## src/rtl/multrs.sv

```systemverilog
// Reservation station for the 8-bit multiply unit: holds dispatched micro-ops,
// captures pending operands from the CDB and issues one ready entry at a time.
module multrs #(
  parameter int DEPTH = 4,
  parameter int TAG_W = 4
) (
  input  logic                  clk,
  input  logic                  rst,
  input  logic                  dispatch_valid,
  input  logic [7:0]            dispatch_operand,
  input  logic [1:0][7:0]       dispatch_depvals,
  input  logic [1:0][TAG_W-1:0] dispatch_deptags,
  input  logic [1:0]            dispatch_depready,
  input  logic [7:0]            dispatch_wbs,
  input  logic [7:0]            dispatch_flags,
  input  logic [TAG_W-1:0]      dispatch_robid,
  output logic                  rs_full,
  input  logic                  cdb_valid,
  input  logic [TAG_W-1:0]      cdb_id,
  input  logic [7:0]            cdb_val,
  input  logic                  fu_busy,
  output logic                  input_transmit,
  output logic [7:0]            operand,
  output logic [1:0][7:0]       depvals,
  output logic [7:0]            wbs,
  output logic [7:0]            flags,
  output logic [TAG_W-1:0]      robid
);

  localparam int IDX_W = (DEPTH > 1) ? $clog2(DEPTH) : 1;

  typedef struct packed {
    logic                  valid;
    logic [1:0]            rdy;
    logic [1:0][7:0]       val;
    logic [1:0][TAG_W-1:0] tag;
    logic [7:0]            op;
    logic [7:0]            wbs;
    logic [7:0]            flags;
    logic [TAG_W-1:0]      robid;
  } entry_t;

  entry_t ent_q [DEPTH];
  entry_t ent_d [DEPTH];
  entry_t new_ent;

  logic             free_found;
  logic [IDX_W-1:0] free_idx;
  logic             cand_found;
  logic [IDX_W-1:0] issue_idx;
  logic             issue_fire;
  logic             dispatch_accept;

  logic                  xmit_q, xmit_d;
  logic [7:0]            op_q, op_d;
  logic [1:0][7:0]       dv_q, dv_d;
  logic [7:0]            wbs_q, wbs_d;
  logic [7:0]            flags_q, flags_d;
  logic [TAG_W-1:0]      robid_q, robid_d;

  // Priority encoders: lowest free slot for dispatch, lowest ready entry for issue.
  always_comb begin
    free_found = 1'b0;
    free_idx   = '0;
    cand_found = 1'b0;
    issue_idx  = '0;
    for (int i = 0; i < DEPTH; i++) begin
      if (!ent_q[i].valid && !free_found) begin
        free_found = 1'b1;
        free_idx   = IDX_W'(i);
      end else begin
        free_found = free_found;
      end
      if (ent_q[i].valid && (ent_q[i].rdy == 2'b11) && !cand_found) begin
        cand_found = 1'b1;
        issue_idx  = IDX_W'(i);
      end else begin
        cand_found = cand_found;
      end
    end
  end

  assign rs_full         = ~free_found;
  assign dispatch_accept = dispatch_valid & free_found;
  // xmit_q gate guarantees a dead cycle for the unit to raise busy.
  assign issue_fire      = cand_found & ~fu_busy & ~xmit_q;

  // Incoming entry, with same-cycle CDB bypass on pending operands.
  always_comb begin
    new_ent       = '0;
    new_ent.valid = 1'b1;
    new_ent.tag   = dispatch_deptags;
    new_ent.op    = dispatch_operand;
    new_ent.wbs   = dispatch_wbs;
    new_ent.flags = dispatch_flags;
    new_ent.robid = dispatch_robid;
    for (int j = 0; j < 2; j++) begin
      if (!dispatch_depready[j] && cdb_valid && (dispatch_deptags[j] == cdb_id)) begin
        new_ent.rdy[j] = 1'b1;
        new_ent.val[j] = cdb_val;
      end else begin
        new_ent.rdy[j] = dispatch_depready[j];
        new_ent.val[j] = dispatch_depvals[j];
      end
    end
  end

  // Entry next state: wakeup, issue clear and dispatch write touch distinct entries.
  always_comb begin
    for (int i = 0; i < DEPTH; i++) begin
      ent_d[i] = ent_q[i];
      for (int j = 0; j < 2; j++) begin
        if (cdb_valid && ent_q[i].valid && !ent_q[i].rdy[j] && (ent_q[i].tag[j] == cdb_id)) begin
          ent_d[i].rdy[j] = 1'b1;
          ent_d[i].val[j] = cdb_val;
        end else begin
          ent_d[i].rdy[j] = ent_q[i].rdy[j];
        end
      end
      if (issue_fire && (issue_idx == IDX_W'(i))) begin
        ent_d[i].valid = 1'b0;
      end else begin
        ent_d[i].valid = ent_q[i].valid;
      end
      if (dispatch_accept && (free_idx == IDX_W'(i))) begin
        ent_d[i] = new_ent;
      end else begin
        ent_d[i] = ent_d[i];
      end
    end
  end

  // Issue output next state: data registers hold between issues.
  always_comb begin
    xmit_d  = issue_fire;
    op_d    = op_q;
    dv_d    = dv_q;
    wbs_d   = wbs_q;
    flags_d = flags_q;
    robid_d = robid_q;
    if (issue_fire) begin
      op_d    = ent_q[issue_idx].op;
      dv_d    = ent_q[issue_idx].val;
      wbs_d   = ent_q[issue_idx].wbs;
      flags_d = ent_q[issue_idx].flags;
      robid_d = ent_q[issue_idx].robid;
    end else begin
      op_d    = op_q;
    end
  end

  // State registers for entries and issue outputs.
  always_ff @(posedge clk or posedge rst) begin
    if (rst) begin
      for (int i = 0; i < DEPTH; i++) begin
        ent_q[i] <= '0;
      end
      xmit_q  <= 1'b0;
      op_q    <= 8'h00;
      dv_q    <= '0;
      wbs_q   <= 8'h00;
      flags_q <= 8'h00;
      robid_q <= '0;
    end else begin
      for (int i = 0; i < DEPTH; i++) begin
        ent_q[i] <= ent_d[i];
      end
      xmit_q  <= xmit_d;
      op_q    <= op_d;
      dv_q    <= dv_d;
      wbs_q   <= wbs_d;
      flags_q <= flags_d;
      robid_q <= robid_d;
    end
  end

  assign input_transmit = xmit_q;
  assign operand        = op_q;
  assign depvals        = dv_q;
  assign wbs            = wbs_q;
  assign flags          = flags_q;
  assign robid          = robid_q;

endmodule

```

## config.mk

```make
export PLATFORM = ihp-sg13g2
export DESIGN_NAME = multrs
export DESIGN_NICKNAME = d
export VERILOG_FILES = /design/src/rtl/multrs.sv
export SDC_FILE = /design/constraint.sdc
export NUM_CORES = 1
export LEC_CHECK = 0
export BUFFER_PORTS_ARGS = -buffer_cell sg13g2_buf_2
export CAP_MARGIN = 10
export CORE_ASPECT_RATIO = 0.5
export CORE_MARGIN = 17
export CORE_UTILIZATION = 45
export CTS_CLUSTER_DIAMETER = 200
export DETAILED_ROUTE_END_ITERATION = 7
export PLACE_DENSITY = 0.79
export SLEW_MARGIN = 30
export SYNTH_ARGS = -nofsm -noshare
export SYNTH_HDL_FRONTEND = slang
export SYNTH_SLANG_ARGS = --single-unit
```

## constraint.sdc

```tcl
create_clock -name clk -period 4.84 [get_ports clk]
set_clock_uncertainty 0.2 [all_clocks]
set_input_delay 0.242 -clock clk [delete_from_list [all_inputs] [get_ports clk]]
set_output_delay 0.242 -clock clk [all_outputs]
set_load 0.03 [all_outputs]
```

==> results of run 1 <==
sequential cells by signal, indices dropped and copies added (netlist names):
name and count:
ent_q 220, depvals 16, flags 8, operand 8, wbs 8, robid 4, input_transmit 1
synth_stat cells, types with 12 or more instances:
library cell,n
nor3_1,25
xnor2_1,18
a21oi_1,28
inv_1,72
a221oi_1,48
buf_2,33
nor2_1,60
xor2_1,19
a22oi_1,68
buf_4,19
o21ai_1,109
nand2_1,12
mux2_1,190
buf_1,19
dfrbpq_1,265
nand3_1,14
critical path, cell delays in order (launching register included):
cell and delay [ps]:
dfrbpq_1 250, nand3_1 180, nor2b_1 520, buf_1 360
buf_1 320, mux2_1 230, a22oi_1 100, o21ai_1 80
cell type report:
| class | count | area [um2] |
|---|---|---|
| fillers | 2368 | 22330 |
| flip-flops and latches | 265 | 12980 |
| multi-input cells | 638 | 8061 |
| repair buffers | 286 | 2758 |
| clock buffers | 50 | 2268 |
| inverters | 72 | 393.7 |
| clock inverters | 1 | 5.443 |
power groups by stage:
| stage | clock network [mW] | logic [mW] | registers (mW) |
|---|---|---|---|
| 2_1_floorplan | 0 | 1.53 | 4.90 |
| 3_3_place_gp | 0 | 2.14 | 4.83 |
| 3_5_place_dp | 0 | 2.20 | 4.87 |
| 4_1_cts | 2.18 | 2.28 | 4.85 |
| 5_1_grt | 2.26 | 2.49 | 4.94 |
| 6_report | 2.19 | 2.32 | 4.86 |
metal layers:
layer	part of all wire, %	vias up	GRT usage [%]
Metal1	-	4508	-
Metal5	0.16	-	0
Metal2	52	4703	23.81
Metal4	6.6	17	0.7859
Metal3	41	444	13.80
cells by family (layout without fill, tap and decap cells):
kind of cell | count (synthesis) | after routing | synth area share (%)
AOI/OAI and AO/OA | 259 | 259 | 12.32
xor gates and xnor gates | 37 | 37 | 2.400
buffers and inverters | 152 | 409 | 5.983
DFF | 265 | 265 | 58.01
muxes | 190 | 190 | 15.40
and+or+nand+nor | 152 | 152 | 5.886
cell usage in the layout, fill, tap and decap left out, types with 3 or more instances in the layout:
master / n
buf_1: 118
inv_1: 72
a22oi_1: 68
a21o_1: 4
nand2b_1: 5
nor3_1: 25
and2_1: 9
buf_2: 116
nand2_1: 12
nor2_2: 3
mux2_1: 190
buf_16: 50
nor2_1: 60
o21ai_1: 109
dlygate4sd3_1: 52
nand4_1: 5
dfrbpq_1: 265
a21oi_1: 28
xor2_1: 19
a221oi_1: 48
nor2b_1: 10
nand3_1: 14
xnor2_1: 18
how the worst min path moves through the flow:
stage	from	end	slack, ps	cells after the start
floorplan	ent_q[162]	ent_q[162]	70	2
global route	dispatch_deptags[7]	ent_q[145]	2	2
global placement	ent_q[204]	ent_q[204]	90	2
finish	dispatch_depvals[1]	ent_q[37]	20	3
detailed placement	ent_q[40]	ent_q[40]	90	2
CTS	dispatch_deptags[7]	ent_q[90]	0.3	2
timing repair:
item	4_1_cts	5_1_grt
hold buffers	52	0
hold endpoints to repair	134	0
setup endpoints to repair	0	0
==> summary.md, run 1 <==
| Metric | Value |
|---|---|
| Routed len/inst | `~37 um` |
| Avg Inst Size Synth | `~21 um2` |
| Unrepaired setup endpoints after global routing | `no` |
| TritonCTS clock tree | `done` |
| Dpl cell area | `23350 um2` |
| Sw Ratio | `25.10%` |
| Initial Utilization | `between 40% and 50%` |
| Cells after Synth | `approximately 1100` |
| Starting DRT DRC Count | `around 760` |
| Initial antenna violation count | `0` |
| Root buf cell | `buf_16` |
| Layout Cells excl Fill | `between 1000 and 1500` |
| WL Metal3 | `between 20000 and 25000 um` |
| Pre-antenna DRT Iters | `5` |
| Die height | `191.7 um` |
| CP Launch Type | `flop` |
| # DRC | `0` |
| Final period utilization | `48.67%` |
| Die area | `between 60000 and 70000 um2` |
| Metal2 wire length | `between 20000 and 30000 um` |
| Final net count | `1377` |
| Placed cell count | `1209` |
| Clock Sinks | `between 200 and 300` |
| Peak VDD IR | `around 4.4 mV` |
| PnR Total Power | `around 9.4 mW` |
| Clock Power Share | `around a quarter` |
| Clock-pin slew on the worst setup and hold paths | `~20 ps` |
| Max Buffers Root-to-Sink | `3` |
| Sequential fraction of the synthesis area | `58.01%` |
| Min Clock Period, post-route | `around 2400 ps` |
| Critical path class | `flop to flop` |
| Placer congestion estimate | `0.4928` |
| CTS Buf Count | `43` |
| Worst skew pair latency | `260 ps` |
| Fin. Hold Viols | `0` |
| Cell Area, Synth | `22380 um2` |
| ANT cells | `0` |
| Maximum clock rate | `~420 MHz` |
| Via/cell ratio | `between 7 and 8` |
| Setup Buffers After CTS | `0` |
| Status | `finished, final reports clean` |
| Setup WS pre-CTS | `2556 ps` |
| Switching pwr | `approximately 2.4 mW` |
| Via count | `~9700` |
| Worst reg2reg setup slack | `between 2000 and 2500 ps` |
| Tightest Hold Check Type | `input pin to flop` |
| Seq pwr share | `51.9%` |
| P&R area growth vs syn | `18.26%` |
| Resize count post-CTS | `0` |
| Critical R2R Capture | `operand[3]` |
| Max-fanout violation count | `0` |
| CP endpoint | `operand[3]` |
| Crit path from | `ent_q[164]` |
| Pleak | `between 1500 and 2000 nW` |
| Routed Antenna Nets | `0` |
| Syn nets | `between 1000 and 1500` |
| WL Metal4 | `approximately 3200 um` |
| Internal Power | `~7 mW` |
| Crit path DAT | `approximately 2300 ps` |
| Pwr per Cell Area | `between 300 and 400 nW/um2` |
| Largest net degree at the start of global routing | `9` |
| Reg2reg start | `ent_q[164]` |
| Final design utilization | `approximately 54%` |
| H-tree Lvls | `3` |
| Row count | `approximately 40` |
| Total gr overflow | `0` |
| Cell taking the most area after synthesis | `dfrbpq_1` |
| Synth unique cells | `31` |
| Tap Cells | `0` |
| Setup TNS | `0 ps` |
| Global-route wire length before repair | `between 70000 and 80000 um` |
| Max-slew violation count | `0` |
| CP Capture Type | `flop` |
| #FFs+latches synth | `265` |
| Least-Margin Pin Slew | `624.6 ps` |
| Crit-path max FO | `8` |
| Boundary Pins | `about 120` |
| Reg2reg path depth | `7` |
| WL final | `about 49000 um` |
| Vias in the first global route | `around 10000` |
| Final setup margin | `2484 ps` |
| Final HPWL from detailed placement | `around 34000 um` |
| Yosys warns | `1` |
| Crit path required time | `4770 ps` |
| Ranking of synthesized cells by area | `dfrbpq_1 (58%), mux2_1 (15%), o21ai_1 (4.4%), a22oi_1 (3.3%), a221oi_1 (3.1%)` |
| Top FF cell, synth | `dfrbpq_1` |
| Fraction of layout cells with a size suffix above 1 | `~13%` |
| Port bufs | `about 120` |
| Gr usage total | `9.295%` |
| Max-cap viol count | `0` |
| Setup-failing EPs final | `0` |
| Die X | `between 300 and 400 um` |
| Hold_ws | `around 17 ps` |
| Comb pwr share | `24.7%` |
| Fin area | `26470 um2` |
| Slew margin rel. | `75.09%` |
| Core Footprint | `48800 um2` |
| Post-synth top area share | `58.01%` |
No activity file was read; power rests on OpenSTA's default activity.
==> run 2, diff against run 1 <==
--- a/config.mk
+++ b/config.mk
@@ -12,7 +12,7 @@
 export CORE_UTILIZATION = 45
 export CTS_CLUSTER_DIAMETER = 200
 export DETAILED_ROUTE_END_ITERATION = 7
-export PLACE_DENSITY = 0.79
+export PLACE_DENSITY = 0.76
 export SLEW_MARGIN = 30
 export SYNTH_ARGS = -nofsm -noshare
 export SYNTH_HDL_FRONTEND = slang
==> constraint.sdc (replaced) <==
create_clock -name clk -period 2.4 [get_ports clk]
set_clock_uncertainty 0.2 [all_clocks]
set_input_delay 0.12 -clock clk [delete_from_list [all_inputs] [get_ports clk]]
set_output_delay 0.12 -clock clk [all_outputs]
set_load 0.03 [all_outputs]
==> run 2 against run 1 <==
Non-clock buffer count increased by 29. Wire length decreased by 0.81%. Highest routed layer unchanged. Sequential cell count unchanged.
==> summary.md, run 2 (same netlist as run 1, synthesis figures left out) <==
| Metric | Value |
|---|---|
| Critical-path cell with the highest stage delay | `nand3_1` |
| Most common cell after layout, fill and taps aside | `dfrbpq_1` |
| Hold_ws | `36.62 ps (+19.96 ps)` |
| Largest register by flop count | `ent_q` |
| Via count | `9636 (-0.37%)` |
| Critical path depth | `8 (+1)` |
| Largest net degree at the start of global routing | `9 (unchanged)` |
| # DRC | `0 (unchanged)` |
| Top sig layer | `Metal5` |
| Setup-failing EPs final | `0 (unchanged)` |
| Final period utilization | `89.57%` |
| CTS Buf Count | `43 (unchanged)` |
| Max-cap viol count | `0 (unchanged)` |
| Die area | `66980 um2 (unchanged)` |
| Peak VDD IR | `9.294 mV (+110%)` |
| Reg2reg path depth | `7 (unchanged)` |
| Routed Antenna Nets | `0 (unchanged)` |
| Port bufs | `116 (unchanged)` |
| Min Clock Period, post-route | `around 2100 ps` |
| Comb pwr share | `25.0% (+0.3 points)` |
| Setup TNS | `0 ps (unchanged)` |
| Metal2 wire length | `25380 um (+0.18%)` |
| Delay-heaviest family, CP | `buffers and inverters` |
| Placer congestion estimate | `0.4849 (-1.6%)` |
| Pre-antenna DRT Iters | `5 (unchanged)` |
| Seq pwr share | `51.8% (about the same)` |
| Critical path class | `input pin to flop` |
| Buf/Inv on CP | `3 (+1)` |
| H-tree Lvls | `3 (unchanged)` |
| Tap Cells | `0 (unchanged)` |
| Initial antenna violation count | `0 (unchanged)` |
| Row count | `41 (unchanged)` |
| Via/cell ratio | `7.186 (-2.5%)` |
| P&R area growth vs syn | `20.12%` |
| Switching pwr | `4.725 mW (+100%)` |
| Internal Power | `14.23 mW (+100%)` |
| Crit-path max FO | `8 (unchanged)` |
| CP peak stage delay | `430 ps (-90 ps)` |
| Max Buffers Root-to-Sink | `3 (unchanged)` |
| Worst skew pair latency | `260 ps (about the same)` |
| Maximum clock rate | `about 470 MHz` |
| WL Metal4 | `2880 um (-11%)` |
| Die X | `349.4 um (unchanged)` |
| Fraction of layout cells with a size suffix above 1 | `13.80% (+0.38 points)` |
| Slew margin rel. | `73.71% (-1.4 points)` |
| Pwr per Cell Area | `705.0 nW/um2 (+99%)` |
| Fin. Hold Viols | `0 (unchanged)` |
| Starting DRT DRC Count | `764 (+0.13%)` |
| Max-slew violation count | `0 (unchanged)` |
| Crit path required time | `2330 ps (-2440 ps)` |
| Cell Chain, Critical Path | `dlygate4sd3_1 -> buf_2 -> xor2_1 -> nor4_2 -> nand3_1 -> a21oi_1 -> a221oi_1 -> dlygate4sd3_1` |
| Sw Ratio | `24.93% (-0.18 points)` |
| Root buf cell | `buf_16` |
| Least-Margin Pin Slew | `659.1 ps (+34.52 ps)` |
| Most numerous cell on the critical path | `dlygate4sd3_1` |
| CP Launch Type | `input pin` |
| ANT cells | `0 (unchanged)` |
| WL Metal3 | `19950 um (-0.39%)` |
| Unrepaired setup endpoints after global routing | `no` |
| Routed len/inst | `36.01 um (-3.0%)` |
| Max-fanout violation count | `0 (unchanged)` |
| Die height | `191.7 um (unchanged)` |
| Vias in the first global route | `9967 (-0.030%)` |
| CP Capture Type | `flop` |
| Total gr overflow | `0 (unchanged)` |
| Final net count | `1406 (+2.1%)` |
| Global-route wire length before repair | `74120 um (unchanged)` |
| Gr usage total | `9.284% (-0.011 points)` |
| Initial Utilization | `45.87% (unchanged)` |
| Status | `finished, final reports clean` |
| Pleak | `1616 nW (-1.4%)` |
| Largest register FFs | `220 (unchanged)` |
| WL final | `48280 um (-0.81%)` |
| Tightest Hold Check Type | `input pin to flop` |
| Boundary Pins | `117 (unchanged)` |
| TritonCTS clock tree | `done` |
| Clock-pin slew on the worst setup and hold paths | `20 ps (about the same)` |
| Clock Sinks | `265 (unchanged)` |
| Hold Path Depth | `4 (+1)` |
| Core Footprint | `48800 um2 (unchanged)` |
| Crit path DAT | `2080 ps (-210 ps)` |
| Clock Power Share | `23.2% (-0.2 points)` |
| Commonest cells after routing, fill and taps aside | `dfrbpq_1 (265), mux2_1 (190), buf_2 (124), buf_1 (118), o21ai_1 (109)` |
| Final HPWL from detailed placement | `34350 um (+0.75%)` |
==> run 2: cell count changes in the layout (fill, tap and decap cells not counted), sizes merged <==
cell         delta
buf             +9
dlygate4sd3    +20
==> run 2: repair_timing <==
action | CTS | global route
resized for setup | 0 | 0
hold buffers | 72 | 0
setup buffers | 0 | 0
endpoints found under the hold margin | 218 | 0
setup endpoints to repair | 0 | 0
==> run 2: final cells by class <==
class / instances / area (um2)
Fill cell: 2367 / 21910
Inverter: 72 / 397.4
Timing Repair Buffer: 315 / 3172
Clock buffer: 50 / 2268
Multi-Input combinational cell: 638 / 8061
Clock inverter: 1 / 5.443
Sequential cell: 265 / 12980
==> run 2: worst register-to-register path: cells and delay by family, from the launching register on <==
| family | cells | stage delay [ps] |
|---|---|---|
| DFF | 1 | 200 |
| buffers and inverters | 2 | 610 |
| AOI/OAI and AO/OA | 2 | 230 |
| and+or+nand+nor | 3 | 740 |
==> run 2: metal layers <==
layer / vias to the layer above / GRT usage, %
Metal4: 9 / 0.5669
Metal3: 415 / 13.79
Metal2: 4648 / 24.00
Metal1: 4564 / -
Metal5: - / 0
==> run 2: final timing paths <==
kind	endpoint	start	slack [ps]
setup / recovery	ent_q[46]	dispatch_deptags[7]	250
hold / removal	ent_q[219]	fu_busy	40
setup reg to reg	ent_q[46]	ent_q[219]	300
hold reg to reg	ent_q[38]	ent_q[38]	100
max in group asynchronous	ent_q[74]	rst	990
min in group asynchronous	ent_q[158]	rst	380
==> run 2: power by group through the flow <==
stage | clock [mW] | sequential [mW] | combinational, mW
floorplan | 0 | 9.84 | 3.09
global placement | 0 | 9.76 | 4.32
detailed placement | 0 | 9.83 | 4.46
CTS | 4.39 | 9.80 | 4.69
global route | 4.56 | 9.97 | 5.12
finish | 4.40 | 9.81 | 4.75
==> run 2: through the flow <==
| step | setup WS, ps | instances | power, mW | cell area, um2 | util, % |
|---|---|---|---|---|---|
| after floorplan | 710.0 | 1055 | 12.93 | 22390 | - |
| after global placement | 515.0 | 1218 | 14.09 | 23440 | 48.03 |
| after detailed placement | 390.0 | 1218 | 14.28 | 23440 | 48.03 |
| after CTS | 322.9 | 1341 | 18.88 | 26890 | 55.09 |
| after global routing | 175.6 | 1341 | 19.64 | 26890 | 55.09 |
| final | 250.3 | 1341 | 18.96 | 26890 | 55.09 |
==> run 3, diff against run 2 <==
--- a/config.mk
+++ b/config.mk
@@ -7,9 +7,10 @@
 export LEC_CHECK = 0
 export BUFFER_PORTS_ARGS = -buffer_cell sg13g2_buf_2
 export CAP_MARGIN = 10
-export CORE_ASPECT_RATIO = 0.5
+export CORE_ASPECT_RATIO = 0.7
 export CORE_MARGIN = 17
 export CORE_UTILIZATION = 45
+export CTS_BUF_LIST = sg13g2_buf_8
 export CTS_CLUSTER_DIAMETER = 200
 export DETAILED_ROUTE_END_ITERATION = 7
 export PLACE_DENSITY = 0.76
==> run 3 against run 2 <==
Utilization is 1.5 points lower. Register-to-register slack about the same. Critical path depth fell by 1. Worst hold slack improved by 7.6 ps. Largest cell class unchanged.
==> summary.md, run 3 (same netlist as run 1, synthesis figures left out) <==
| Metric | Value |
|---|---|
| Min Clock Period, post-route | `2110 ps (-40.20 ps)` |
| Delay-heaviest family, CP | `simple AND/OR/NAND/NOR gates` |
| ANT cells | `0 (unchanged)` |
| Setup TNS | `0 ps (unchanged)` |
| Most common cell after layout, fill and taps aside | `dfrbpq_1` |
| Final period utilization | `87.90% (-1.7 points)` |
| Initial antenna violation count | `0 (unchanged)` |
| Fin area | `25850 um2 (-3.9%)` |
| Final net count | `1409 (+0.21%)` |
| Die area | `66300 um2 (-1.0%)` |
| Slew margin rel. | `78.14% (+4.4 points)` |
| CP peak stage delay | `430 ps (about the same)` |
| Pwr per Cell Area | `662.8 nW/um2 (-6.0%)` |
| Fillers | `2529 (+6.8%)` |
| Die height | `220.6 um (+15%)` |
| Final HPWL from detailed placement | `35160 um (+2.4%)` |
| Max Buffers Root-to-Sink | `3 (unchanged)` |
| Peak VDD IR | `8.130 mV (-13%)` |
| Die X | `300.6 um (-14%)` |
| Boundary Pins | `117 (unchanged)` |
| Via count | `9074 (-5.8%)` |
| Row count | `48 (+17%)` |
| Cell Chain, Critical Path | `buf_1 -> and3_1 -> nand2_1 -> a21o_1 -> nor2_1 -> a221oi_1 -> dlygate4sd3_1` |
| Starting DRT DRC Count | `544 (-29%)` |
| Clock Sinks | `265 (unchanged)` |
| CTS Buf Count | `43 (unchanged)` |
| Setup Buffers After CTS | `0 (unchanged)` |
| Gr usage total | `9.319% (+0.035 points)` |
| Buf/Inv on CP | `2 (-1)` |
| Placer congestion estimate | `0.5151 (+6.2%)` |
| Setup-failing EPs final | `0 (unchanged)` |
| Least-Margin Pin Slew | `548.2 ps (-110.9 ps)` |
| Worst reg2reg setup slack | `290 ps (about the same)` |
| Status | `finished, final reports clean` |
| Dpl cell area | `23460 um2 (about the same)` |
| P&R area growth vs syn | `15.47%` |
| Commonest cells after routing, fill and taps aside | `dfrbpq_1 (265), mux2_1 (190), buf_2 (127), buf_1 (116), o21ai_1 (109)` |
| Vias in the first global route | `9916 (-0.51%)` |
| Max-cap viol count | `0 (unchanged)` |
| # DRC | `0 (unchanged)` |
| Initial Utilization | `46.39% (+0.52 points)` |
| Reg area | `12980 um2 (unchanged)` |
| CP Capture Type | `flop` |
| Area of the multi-input gates | `8061 um2 (unchanged)` |
| Unrepaired setup endpoints after global routing | `no` |
| Total gr overflow | `0 (unchanged)` |
| Clock-pin slew on the worst setup and hold paths | `30 ps (about the same)` |
| Tightest Hold Check Type | `input pin to flop` |
| Crit path DAT | `2080 ps (about the same)` |
| Max-slew violation count | `0 (unchanged)` |
| Pleak | `1593 nW (-1.4%)` |
| Routed Antenna Nets | `0 (unchanged)` |
| Maximum clock rate | `474.0 MHz (+1.9%)` |
| Largest register FFs | `220 (unchanged)` |
| Root buf cell | `buf_8` |
| Global-route wire length before repair | `72410 um (-2.3%)` |
| Routed len/inst | `35.28 um (-2.0%)` |
| Core Footprint | `48250 um2 (-1.1%)` |
| Critical path class | `flop to flop` |
| TritonCTS clock tree | `done` |
| Crit path required time | `2370 ps (+40 ps)` |
| Max-fanout violation count | `0 (unchanged)` |
| H-tree Lvls | `3 (unchanged)` |
| Critical-path cell with the highest stage delay | `dlygate4sd3_1` |
| Pre-antenna DRT Iters | `4 (-1)` |
| WL final | `47420 um (-1.8%)` |
| Largest net degree at the start of global routing | `9 (unchanged)` |
| Tap Cells | `0 (unchanged)` |
| Crit-path max FO | `8 (unchanged)` |
| Largest register by flop count | `ent_q` |
| Port bufs | `116 (unchanged)` |
| Worst skew pair latency | `290 ps (+30 ps)` |
| Via/cell ratio | `6.751 (-6.0%)` |
| Fraction of layout cells with a size suffix above 1 | `13.99% (+0.19 points)` |
| CP Launch Type | `flop` |
| Fin. Hold Viols | `0 (unchanged)` |
-- run 3: cell types whose count changed in the layout (fill, tap and decap cells not counted), sizes merged --
cell and change:
dlygate4sd3 +2, inv +1
-- run 3: path summary, 6_finish.rpt --
kind	startpoint	endpoint	depth (start not counted)
worst max-delay path	ent_q[219]	ent_q[43]	7
worst min-delay path	dispatch_valid	ent_q[202]	4
worst max register to register	ent_q[219]	ent_q[43]	7
worst min register to register	ent_q[210]	ent_q[210]	2
max in group asynchronous	rst	ent_q[119]	7
min in group asynchronous	rst	ent_q[31]	3
-- run 3: worst min-delay path, stage by stage --
cell and delay, ps:
buf_2 90, nand2b_1 130, nor3_1 70, a221oi_1 50
-- run 3: power breakdown --
part           internal (mW)  switching, mW
Combinational           2.29           2.46
Clock                   1.51           1.14
Sequential              8.93          0.809
Total                   12.7           4.41
-- run 3: stage by stage --
stage               setup slack (ps)  total power, mW  hold slack (ps)  cells  utilization [%]
global route                   177.3            17.84            34.93   1344            53.57
finish                         290.5            17.13            44.18   1344            53.57
floorplan                      710.0            12.93            18.39   1055                -
detailed placement             549.8            14.29            91.00   1219            48.62
global placement               608.9            14.17            86.20   1219            48.62
CTS                            332.1            17.09            7.390   1344            53.57
-- run 3: repair_timing --
action                    CTS  global route
gates resized for setup     0             0
hold buffers               74             0
hold endpoints to repair  219             0
-- run 3: area by class of cell --
class,count,area share [%]
Inverter,72,1.537
Timing Repair Buffer,318,12.48
Clock inverter,2,0.09126
Clock buffer,49,4.472
Sequential cell,265,50.23
Multi-Input combinational cell,638,31.19
-- run 3: per-layer routing --
metal / GRT usage (%) / routed length [um] / vias up
Metal3: 17.21 / 24200 / 193
Metal1: - / - / 4564
Metal2: 20.19 / 22180 / 4311
Metal5: 0.06763 / 112 / -
Metal4: 0.02592 / 916 / 6
